`config.mk`:
```
export PLATFORM = asap7
export DESIGN_NAME = sng_fsm_mux_param
export DESIGN_NICKNAME = d
export VERILOG_FILES = /design/src/rtl/sng_fsm_mux_param.sv
export SDC_FILE = /design/constraint.sdc
export NUM_CORES = 1
export LEC_CHECK = 0
export BUFFER_PORTS_ARGS = -buffer_cell BUFx2_ASAP7_75t_R
export CAP_MARGIN = 20
export CORE_UTILIZATION = 35
export CORNER = BC
export DETAILED_ROUTE_END_ITERATION = 8
export SLEW_MARGIN = 10
export SYNTH_ARGS = -nofsm -noshare
export SYNTH_HDL_FRONTEND = slang
export SYNTH_SLANG_ARGS = --single-unit
```
`constraint.sdc`:
```
# times in ps, capacitances in fF
create_clock -name i_clk_sng -period 180 [get_ports i_clk_sng]
set_input_delay 36 -clock i_clk_sng [delete_from_list [all_inputs] [get_ports i_clk_sng]]
set_output_delay 36 -clock i_clk_sng [all_outputs]
set_load 0.5 [all_outputs]
```
`src/rtl/sng_fsm_mux_param.sv`:
```
// Stochastic number generator: N W-bit operands become N unipolar bitstreams of
// length 2^W via FSM/MUX low-discrepancy bit selection, with handshake and repeat.
module sng_fsm_mux_param #(
  parameter int unsigned W = 4,
  parameter int unsigned N = 4
) (
  input  logic         i_clk_sng,
  input  logic         i_rst_n_sng,
  input  logic         i_start_sng,
  input  logic         i_stop_sng,
  input  logic         i_repeat_sng,
  input  logic [W-1:0] i_x_bn [N-1:0],
  output logic         o_ready_sng,
  output logic         o_isgen,
  output logic [N-1:0] o_sn_bit,
  output logic         o_last_sng,
  output logic         o_done_sng
);

  localparam int unsigned SW = $clog2(W);

  typedef enum logic {IDLE, GEN} state_t;

  state_t         state, state_n;
  logic [W-1:0]   k, k_n;
  logic [W-1:0]   x_q [N-1:0];
  logic           done_q, done_n;
  logic           load;
  logic           last;
  logic           acc;
  logic [W-1:0]   kp1;
  logic [SW-1:0]  sel;
  logic           found;

  assign last        = (state == GEN) && (k == '1);
  assign o_isgen     = (state == GEN);
  assign o_ready_sng = (state == IDLE) || last;
  assign o_last_sng  = last;
  assign o_done_sng  = done_q;
  assign acc         = i_start_sng && o_ready_sng && !i_stop_sng;
  assign kp1         = k + W'(1);

  always_ff @(posedge i_clk_sng or negedge i_rst_n_sng) begin
    if (!i_rst_n_sng) begin
      state  <= IDLE;
      k      <= '0;
      done_q <= 1'b0;
      for (int unsigned c = 0; c < N; c++) x_q[c] <= '0;
    end else begin
      state  <= state_n;
      k      <= k_n;
      done_q <= done_n;
      if (load) begin
        for (int unsigned c = 0; c < N; c++) x_q[c] <= i_x_bn[c];
      end
    end
  end

  always_comb begin
    state_n = state;
    k_n     = k;
    load    = 1'b0;
    done_n  = 1'b0;
    case (state)
      IDLE: begin
        if (acc) begin
          state_n = GEN;
          k_n     = '0;
          load    = 1'b1;
        end
      end
      GEN: begin
        if (i_stop_sng) begin
          state_n = IDLE;
          k_n     = '0;
        end else if (!last) begin
          k_n = kp1;
        end else if (acc) begin
          k_n  = '0;
          load = 1'b1;
        end else if (i_repeat_sng) begin
          k_n = '0;
        end else begin
          state_n = IDLE;
          k_n     = '0;
          done_n  = 1'b1;
        end
      end
      default: state_n = IDLE;
    endcase
  end

  // sel = W-1-ctz(k+1): the lowest set bit of k+1 picks the operand bit
  always_comb begin
    sel   = '0;
    found = 1'b0;
    for (int unsigned i = 0; i < W; i++) begin
      if (!found && kp1[i]) begin
        sel   = SW'(W - 1 - i);
        found = 1'b1;
      end
    end
  end

  always_comb begin
    o_sn_bit = '0;
    if ((state == GEN) && !last) begin
      for (int unsigned c = 0; c < N; c++) o_sn_bit[c] = x_q[c][sel];
    end
  end

endmodule

```
# Yosys cells after proc, flatten, opt, wreduce, memory -nomap -nowiden
# Cells that the tools add are included.
# classes
addsub,1
n_lt_le_gt_ge,1
n_eq_ne,2
n_mux,34
bitwise_logic,1
reduce_logical,13
# op_table
op,n
$mux W1,19
$mux W4,4
$bmux W1 S2,4
$mux W2,4
$pmux W4 S2,1
$logic_and A1 B1 Y1,7
$logic_not A1 Y1,5
$add A4 B1 Y4 const B,1
$eq A4 B4 Y1 const B,1
$pmux W1 S2,2
$lt A2 B3 Y1 const B,1
$ne A2 B2 Y1 const B,1
$logic_or A1 B1 Y1,1
$not A1 Y1,1
# totals
register_bits,22
inputBits,21
out_inout_bits,8
wordCells,59

# Longest topological paths before layout
# Gate-level depths: netlist of the first run.
# depth
ltp_word,14
depth_mapped,6
ltp_nobuf,4

# Worst setup path before layout of the first run
# No wires, ideal clock.
# synth_timing
kind,register -> register
from,register k[2]
to,register x_q[15] (netlist bit)
setup_time_ps,14.6
t_arrival_ps,165.7
path_slack_ps,-0.4
stages_incl_launch_ff,7
n_path_buf,2
period_less_slack_ps,180.4
path_cell_list,DFFASRHQNx1 -> BUFx4f -> OR4x2 -> AO211x2 -> BUFx6f -> NAND2x1 -> OA21x2
# synth_via
elab_chain_cells,9
# synth_rtl
item,line_no,source
start: declaration,25,"logic [W-1:0] k, k_n;"
start signal: assignment,51,k <= k_n;
$eq A4 B4 Y1 *,35,assign last = (state == GEN) && (k == '1);
$logic_and A1 B1 Y1 *,35,
$logic_or A1 B1 Y1,37,assign o_ready_sng = (state == IDLE) || last;
$logic_and A1 B1 Y1 (2 in series),40,assign acc = i_start_sng && o_ready_sng && !i_stop_sng;
$mux W1,"66, 78",
$mux W1,76,end else if (!last) begin
$mux W1,73,if (i_stop_sng) begin
$pmux W1 S2 *,64,case (state)
end: declaration,26,logic [W-1:0] x_q [N-1:0];
# Mark *: on every way between the ends. The rest lies on a longest branch, timed or not.
# A chain may end at the register's enable or synchronous reset.

# Worst setup path in the final report of the first run
# layout_timing
from,register k[2]
to,output o_sn_bit[3]
# layout_via
elab_chain_cells,9
word_cells_on_any_way,14
classes_between,add/sub: 1; eq/ne: 1; mux: 6; reduce/logical: 6
# layout_rtl
item,line_no,source
$add A4 B1 Y4,41,assign kp1 = k + W'(1);
$logic_and A1 B1 Y1,98,if (!found && kp1[i]) begin
$mux W1,98,
$logic_not A1 Y1,98,
$logic_and A1 B1 Y1,98,
$mux W2,98,
$bmux W1 S2,108,for (int unsigned c = 0; c < N; c++) o_sn_bit[c] = x_q[c][sel];
$mux W1 (not written as such),108,
$mux W4 *,107,if ((state == GEN) && !last) begin
end: declaration,15,"output logic [N-1:0] o_sn_bit,"
# Mark *: on every way between the ends. The rest lies on a longest branch, timed or not. The select of a mux whose other input is x is not followed.

==> results of run 1 <==
placed cells by master, fill, tap and decap left out, types with 2 or more instances in the layout:
| cell type | synthesis | final |
|---|---|---|
| BUFx3 | 3 | 17 |
| NOR2x1 | 3 | 3 |
| NAND2x2 | 0 | 13 |
| OA21x2 | 17 | 17 |
| AOI21x1 | 3 | 3 |
| INVx1 | 9 | 8 |
| TIEHIx1 | 1 | 22 |
| AND3x1 | 4 | 4 |
| DFFASRHQNx1 | 22 | 22 |
| BUFx2 | 1 | 28 |
| BUFx6f | 2 | 3 |
| AND2x2 | 7 | 7 |
| OAI21x1 | 2 | 2 |
| NAND2x1 | 19 | 6 |
| OR2x2 | 2 | 2 |
| AO21x1 | 13 | 13 |
path summary, 6_finish.rpt:
path	to
max reg2reg	x_q[13]
max	o_sn_bit[3]
min	k[0]
min reg2reg	x_q[12]
min in group i_clk_sng	x_q[12]
max in group asynchronous	x_q[13]
cell type report:
cell class / count / area share
clock buffers: 4 / 0.01668
inverters: 9 / 0.01729
multi-input cells: 77 / 0.3515
flip-flops and latches: 22 / 0.3533
well taps: 50 / 0.06177
tie cells: 22 / 0.04077
repair buffers: 45 / 0.1587
critical path: cells and delay by family, from the launching register on:
family	cells	cell delay (ps)
buffers and inverters	2	33
DFF	1	47
and+or+nand+nor	2	23
AOI/OAI and AO/OA	2	37
power breakdown:
group / internal, W / switching [W] / total, W
sequential: 0.000191 / 0.0000291 / 0.000220
clock: 0.0000477 / 0.0000565 / 0.000104
combinational: 0.000101 / 0.0000691 / 0.000170
total: 0.000340 / 0.000155 / 0.000495
what timing repair did:
action	CTS	global route
setup endpoints to repair	6	22
hold endpoints to repair	0	0
pin swaps	1	0
gates resized for setup	7	16
gates cloned	0	2
setup buffers	3	2
kinds of logic after synthesis:
| logic type | count (synthesis) |
|---|---|
| other | 1 |
| buffers and inverters | 16 |
| AOI/OAI and AO/OA | 39 |
| and+or+nand+nor | 38 |
| DFF | 22 |
flip-flops by register name (all words and copies together), names as in the netlist:
register,count
o_done_sng,1
o_isgen,1
x_q,16
k,4
stage by stage:
step	cells	hold slack, ps
floorplan	137	19.10
CTS	225	6.324
finish	229	5.204
global route	229	6.525
global placement	218	47.20
detailed placement	218	47.45
layer usage:
layer,up-vias,track usage,share of wire
M5,0,0.02088,0.036
M6,0,0,0
M2,676,0.1162,0.38
M4,17,0.02046,0.091
M3,59,0.1061,0.48
M7,-,0,0
M1,490,-,-
==> flow_summary.json, run 1 <==
{
  "violations": "negative setup slack",
  "crit_slowest_cell": "DFFASRHQNx1",
  "synthCells": 116,
  "synth_compound_area_frac": 0.2427,
  "utilization": 0.5059,
  "grt_pass1_vias": 1220,
  "drv_cap": 0,
  "initial_core_util": 0.3656,
  "ant_nets": 0,
  "die_area_um2": 80.66,
  "ys_seq_elements": 22,
  "track_usage": 0.05402,
  "setup_viol": 22,
  "cp_common_cell": "BUFx3",
  "postSynth.asyncResetShare": 1.000,
  "fin_crit_ps": 211.5,
  "drive_gt1_frac": 0.5140,
  "synth_simple_gate_area_frac": 0.1991,
  "final_max_slew_viol_count": 0,
  "gp_congestion": 0.5062,
  "drt_wl_total_um": 330,
  "cts_sinks": 22,
  "wl_m4_um": 30,
  "synth.area.top_cells": "DFFASRHQNx1 49%, OA21x2 10%, NAND2x1 9.7%",
  "rr_worst_depth": 6,
  "m3_length_um": 160,
  "max_freq_ghz": 4.728,
  "grt_max_degree": 23,
  "multi_input_area_um2": 8.296,
  "netlist_area_um2": 17.06,
  "tns_ps": -256.1,
  "antenna_cells": 0,
  "fin_skew_ps": 2.889,
  "holdBufCountCts": 0,
  "clockBufferDepth": 2,
  "register_area_um2": 8.340,
  "wl_per_cell_um": 1.441,
  "synth_top_area_share": 0.4889,
  "dr.pass1.iters": 2,
  "fillers": 266,
  "status": "finished with violations",
  "die_height_um": 8.981,
  "synth_comb_area_leader": "compound AO/OA/AOI/OAI gates",
  "cts_tree": "done",
  "die_x_um": 8.981,
  "area_growth_pct": 38.37,
  "nets": 201,
  "synthMostInstantiatedCell": "DFFASRHQNx1",
  "wl_m2_um": 127,
  "cp_slowest_stage_delay_ps": 47,
  "overflow": 0,
  "ioPinCount": 29,
  "power_density_nw_per_um2": 20950,
  "yosysUniqueCellTypes": 23,
  "finalCritPeriodShare": 1.175,
  "total_power_w": 0.0004945,
  "r2r_setup_slack_ps": -11,
  "avgSynthCellArea_um2": 0.1471,
  "ys_warn_count": 1,
  "drcViolationCount": 0,
  "place_hpwl_um": 254,
  "place_area_um2": 21.67,
  "io_buffers": 28,
  "crit_path_start": "k[2]",
  "h-tree-depth": 1,
  "worstSetupEndpointType": "output pin",
  "maxSlewHeadroom": 0.7666,
  "hold_violations": 0,
  "insertion_delay_ps": 35,
  "synth_commonest_cells": "22 x DFFASRHQNx1, 19 x NAND2x1, 17 x OA21x2",
  "pre_cts_ws_ps": 3.850,
  "cp_cell_sequence": "BUFx3 -> AND2x2 -> AO21x1 -> OA222x2 -> NOR2x1 -> BUFx3",
  "vias": 1242,
  "cp.required_ps": 144,
  "synth-xor-area-share": 0,
  "rr_startpoint": "k[0]",
  "ir_drop_uv": 3897,
  "cts.clk_slew.worst_paths_ps": 28,
  "root_buffer": "BUFx2",
  "cp_max_fo": 6,
  "synth.yosys.seq_area_share": 0.4889,
  "setup_ws_ps": -31.50,
  "via_per_inst": 5.424,
  "criticalPathCategory": "reg2out",
  "cellLeakagePower_nw": 12.83,
  "worstMarginPinSlew_ps": 74.68,
  "cts_buffers": 3,
  "num_rows": 25,
  "drt_iter0_drc": 36,
  "grt_first_pass_wirelength_um": 542,
  "synth-adder-area-share": 0,
  "yosys.area.top_type": "DFFASRHQNx1",
  "worstPathArrival_ps": 176,
  "hold_path.class": "in2async",
  "final_area_um2": 23.61,
  "core_um2": 46.66,
  "synth-main-ff-cell": "DFFASRHQNx1",
  "rsz0062_at_grt": "yes",
  "cp-start-kind": "register"
}
Note: power is estimated with default switching activity, not from simulation.
==> inputs of run 2 (changes only) <==
==> constraint.sdc (replaced) <==
# times in ps, capacitances in fF
create_clock -name i_clk_sng -period 250 [get_ports i_clk_sng]
set_input_delay 50 -clock i_clk_sng [delete_from_list [all_inputs] [get_ports i_clk_sng]]
set_output_delay 50 -clock i_clk_sng [all_outputs]
set_load 0.5 [all_outputs]
==> flow_summary.json, run 2 (same netlist as run 1, synthesis figures left out) <==
{
  "status": "finished clean",
  "hold_violations": 0,
  "num_rows": 25,
  "final_max_slew_viol_count": 0,
  "wl_m2_um": 132,
  "fin_skew_ps": 3.082,
  "wl_m4_um": 26,
  "max_freq_ghz": 4.136,
  "cts_sinks": 22,
  "place_hpwl_um": 247.1,
  "grt_pass1_vias": 1163,
  "reg_top3": "x_q (16), k (4)",
  "area_growth_pct": 26.92,
  "most-common-layout-cells": "31 x BUFx2, 22 x DFFASRHQNx1, 22 x TIEHIx1",
  "power_density_nw_per_um2": 15530,
  "drt_iter0_drc": 12,
  "antenna_cells": 0,
  "finalCritPeriodShare": 0.9672,
  "crit_path_start": "k[3]",
  "initial_core_util": 0.3656,
  "gp_congestion": 0.4999,
  "maxSlewHeadroom": 0.6496,
  "ioPinCount": 29,
  "cp.required_ps": 200,
  "overflow": 0,
  "criticalPathCategory": "reg2out",
  "cts.clk_slew.worst_paths_ps": 29,
  "total_power_w": 0.0003362,
  "worstSetupEndpointType": "output pin",
  "drcViolationCount": 0,
  "die_height_um": 8.981,
  "hold_path.class": "in2async",
  "final_area_um2": 21.65,
  "root_buffer": "BUFx2",
  "insertion_delay_ps": 35,
  "h-tree-depth": 1,
  "grt_max_degree": 33,
  "worstPathArrival_ps": 192,
  "cp_cell_sequence": "OR4x2 -> NAND2x1 -> AO21x1 -> AOI21x1 -> BUFx2",
  "tns_ps": 0,
  "drive_gt1_frac": 0.3988,
  "cp_slowest_stage_delay_ps": 51,
  "nets": 190,
  "cp-start-kind": "register",
  "m3_length_um": 149,
  "drv_cap": 0,
  "rr_startpoint": "k[3]",
  "drt_wl_total_um": 324,
  "grt_first_pass_wirelength_um": 546,
  "vias": 1192,
  "cp_max_fo": 6,
  "die_x_um": 8.981,
  "holdBufCountCts": 0,
  "crit_slowest_cell": "DFFASRHQNx1",
  "wl_per_cell_um": 1.486,
  "cts_buffers": 3,
  "dr.pass1.iters": 2,
  "fin_crit_ps": 241.8,
  "via_per_inst": 5.468,
  "worstMarginPinSlew_ps": 112.1,
  "io_buffers": 28,
  "cellLeakagePower_nw": 10.16,
  "post_cts_resized": 0,
  "ant_nets": 0,
  "core_um2": 46.66,
  "clockBufferDepth": 2,
  "die_area_um2": 80.66,
  "cts_tree": "done",
  "ir_drop_uv": 2484,
  "top_register": "x_q",
  "place_area_um2": 21.00,
  "track_usage": 0.05414,
  "final_common_cell": "BUFx2",
  "setup_viol": 0,
  "rsz0062_at_grt": "no",
  "largest_register_ffs": 16
}
[run 2: power breakdown]
group / internal [W] / switching [W] / total [W]
sequential: 0.000137 / 0.0000149 / 0.000152
clock: 0.0000344 / 0.0000413 / 0.0000757
combinational: 0.0000618 / 0.0000465 / 0.000108
total: 0.000234 / 0.000103 / 0.000336
[run 2: final cells by class]
cell class              count  area [um2]
fillers                   253       25.00
flip-flops and latches     22       8.340
multi-input cells          77       7.538
repair buffers             34       2.566
well taps                  50       1.458
tie cells                  22      0.9623
clock buffers               4      0.3937
inverters                   9      0.3937
[run 2: stage by stage]
step | util | hold slack [ps] | setup WS (ps) | instances
after floorplan | - | 33.10 | 63.02 | 137
after global placement | 0.4500 | 47.57 | 39.12 | 211
after detailed placement | 0.4500 | 47.44 | 36.74 | 211
after CTS | 0.4622 | 20.85 | 3.972 | 217
after global routing | 0.4641 | 19.65 | 0.4386 | 218
final | 0.4641 | 20.57 | 8.195 | 218
[run 2: timing repair]
action,CTS,global route
gates cloned,0,0
setup buffers,2,1
setup endpoints to repair,3,3
[run 2: final timing paths]
check                               to  cells after the start  slack (ps)
setup / recovery           o_sn_bit[2]                      5           8
hold / removal              o_done_sng                      1          21
setup reg to reg                x_q[7]                      4          46
hold reg to reg                x_q[13]                      2          48
max in group asynchronous       x_q[5]                      1         214
min in group i_clk_sng         x_q[12]                      2          25
[run 2: layer usage]
metal / share of wire / vias up / GRT usage
M7: 0 / - / 0
M4: 0.080 / 16 / 0.02151
M3: 0.46 / 50 / 0.1009
M2: 0.41 / 658 / 0.1213
M5: 0.046 / 0 / 0.02198
M6: 0 / 0 / 0
M1: - / 468 / -
[run 2: worst max-delay path: cells and delay by family, from the launching register on]
kind            cells  cell delay [ps]
compound gates      2               25
buf+inv             1               16
flops               1               51
simple gates        2               63
==> inputs of run 3 (changes only) <==
--- a/config.mk
+++ b/config.mk
@@ -5,11 +5,12 @@
 export SDC_FILE = /design/constraint.sdc
 export NUM_CORES = 1
 export LEC_CHECK = 0
-export BUFFER_PORTS_ARGS = -buffer_cell BUFx2_ASAP7_75t_R
 export CAP_MARGIN = 20
 export CORE_UTILIZATION = 35
 export CORNER = BC
 export DETAILED_ROUTE_END_ITERATION = 8
+export DONT_BUFFER_PORTS = 1
+export GPL_TIMING_DRIVEN = 0
 export SLEW_MARGIN = 10
 export SYNTH_ARGS = -nofsm -noshare
 export SYNTH_HDL_FRONTEND = slang
==> flow_summary.json, run 3 (same netlist as run 1, synthesis figures left out) <==
{
  "setup_ws_ps": 12.30,
  "num_rows": 25,
  "dr.pass1.iters": 2,
  "hold_violations": 0,
  "area_growth_pct": 15.64,
  "cts_tree": "done",
  "rsz0062_at_grt": "no",
  "io_buffers": 0,
  "overflow": 0,
  "cp_max_fo": 8,
  "drt_iter0_drc": 11,
  "largest_register_ffs": 16,
  "vias": 1070,
  "maxSlewHeadroom": 0.7528,
  "root_buffer": "BUFx2",
  "wl_m4_um": 36,
  "p_seq_frac": 0.500,
  "reg_top3": "x_q (16), k (4)",
  "drv_cap": 0,
  "wl_m2_um": 123,
  "m3_length_um": 135,
  "switching_power_w": 0.00009578,
  "most-common-layout-cells": "22 x DFFASRHQNx1, 22 x TIEHIx1, 19 x NAND2x1",
  "clockBufferDepth": 2,
  "drive_gt1_frac": 0.2837,
  "finalCritPeriodShare": 0.9508,
  "die_area_um2": 80.66,
  "place_hpwl_um": 240,
  "die_height_um": 8.981,
  "cp.required_ps": 200,
  "via_per_inst": 5.602,
  "swShare": 0.3161,
  "whs_ps": 14.43,
  "final_max_slew_viol_count": 0,
  "ant_nets": 0,
  "top_register": "x_q",
  "crit_slowest_cell": "DFFASRHQNx1",
  "cp_cell_sequence": "BUFx4f -> OR4x2 -> NAND2x1 -> AO21x1 -> AOI21x1",
  "die_x_um": 8.981,
  "grt_max_degree": 23,
  "p_int_w": 0.0002072,
  "cts_buffers": 3,
  "antenna_cells": 0,
  "fin_crit_ps": 237.7,
  "pre_cts_ws_ps": 52.93,
  "gp_congestion": 0.4956,
  "comb_power_share": 0.321,
  "clockPowerShare": 0.179,
  "cp_slowest_stage_delay_ps": 44,
  "grt_pass1_vias": 1078,
  "cts.clk_slew.worst_paths_ps": 25,
  "setup_viol": 0,
  "tns_ps": 0,
  "cts_sinks": 22,
  "criticalPathCategory": "reg2out",
  "max_freq_ghz": 4.207,
  "core_um2": 46.66,
  "cellLeakagePower_nw": 9.132,
  "grt_first_pass_wirelength_um": 511,
  "worstSetupEndpointType": "output pin",
  "power_density_nw_per_um2": 15360,
  "ir_drop_uv": 2590,
  "worstPathArrival_ps": 188,
  "cts_setup_buffers": 0,
  "drcViolationCount": 0,
  "h-tree-depth": 1,
  "track_usage": 0.05164,
  "cp-start-kind": "register",
  "hold_path.class": "in2reg",
  "fillers": 266,
  "drt_wl_total_um": 311,
  "insertion_delay_ps": 34,
  "status": "finished clean",
  "nets": 164,
  "ioPinCount": 29,
  "worstMarginPinSlew_ps": 79.09,
  "fin_skew_ps": 2.577,
  "initial_core_util": 0.3656,
  "r2r_setup_slack_ps": 56,
  "wl_per_cell_um": 1.628
}
==> run 3: final timing paths <==
kind	startpoint	endpoint	cells past startpoint
min in group asynchronous	i_rst_n_sng	o_isgen	1
setup reg to reg	k[2]	x_q[15]	6
max in group asynchronous	i_rst_n_sng	k[3]	1
hold / removal	i_start_sng	o_isgen	1
hold reg to reg	x_q[13]	x_q[13]	2
setup / recovery	k[2]	o_sn_bit[1]	5
==> run 3: worst max-delay path, delay by kind of cell, from the launching register on <==
family,cells,cell delay (ps)
AO/OA/AOI/OAI,2,25
buffers and inverters,1,19
flip-flops,1,44
AND/OR/NAND/NOR,2,63
==> run 3: repair_timing <==
item                      4_1_cts  5_1_grt
hold endpoints to repair       22        0
resized for setup               0        0
hold buffers                    1        0
==> run 3: cell type report <==
cell class | instances | area, um2 | area share
tap | 50 | 1.458 | 0.07391
timing repair buffer | 1 | 0.07290 | 0.003695
buffer | 7 | 0.7436 | 0.03769
sequential | 22 | 8.340 | 0.4228
inverter | 9 | 0.3937 | 0.01996
multi-input combinational | 77 | 7.538 | 0.3821
tie | 22 | 0.9623 | 0.04878
clock buffer | 3 | 0.2187 | 0.01109
==> run 3: power groups by stage <==
stage	Clock (W)	Sequential (W)	Combinational, W
after floorplan	0	0.000153	0.0000879
after global placement	0	0.000155	0.0000938
after detailed placement	0	0.000155	0.0000944
after CTS	0.0000559	0.000152	0.0000976
after global routing	0.0000608	0.000153	0.000102
final	0.0000543	0.000152	0.0000971
==> run 3: metal layers <==
| metal | GRT usage | part of all wire | vias up |
|---|---|---|---|
| M7 | 0 | 0 | - |
| M6 | 0 | 0 | 0 |
| M5 | 0.02198 | 0.051 | 0 |
| M4 | 0.02938 | 0.12 | 16 |
| M3 | 0.09080 | 0.43 | 66 |
| M2 | 0.1131 | 0.40 | 573 |
| M1 | - | - | 415 |
==> run 3: through the flow <==
step           total power (W)  instances  area, um2  utilization
6_report             0.0003030        191      19.73       0.4228
5_1_grt              0.0003157        191      19.73       0.4228
4_1_cts              0.0003054        191      19.73       0.4228
3_5_place_dp         0.0002496        187      19.44       0.4166
3_3_place_gp         0.0002489        187      19.44       0.4166
2_1_floorplan        0.0002410        137      17.98            -
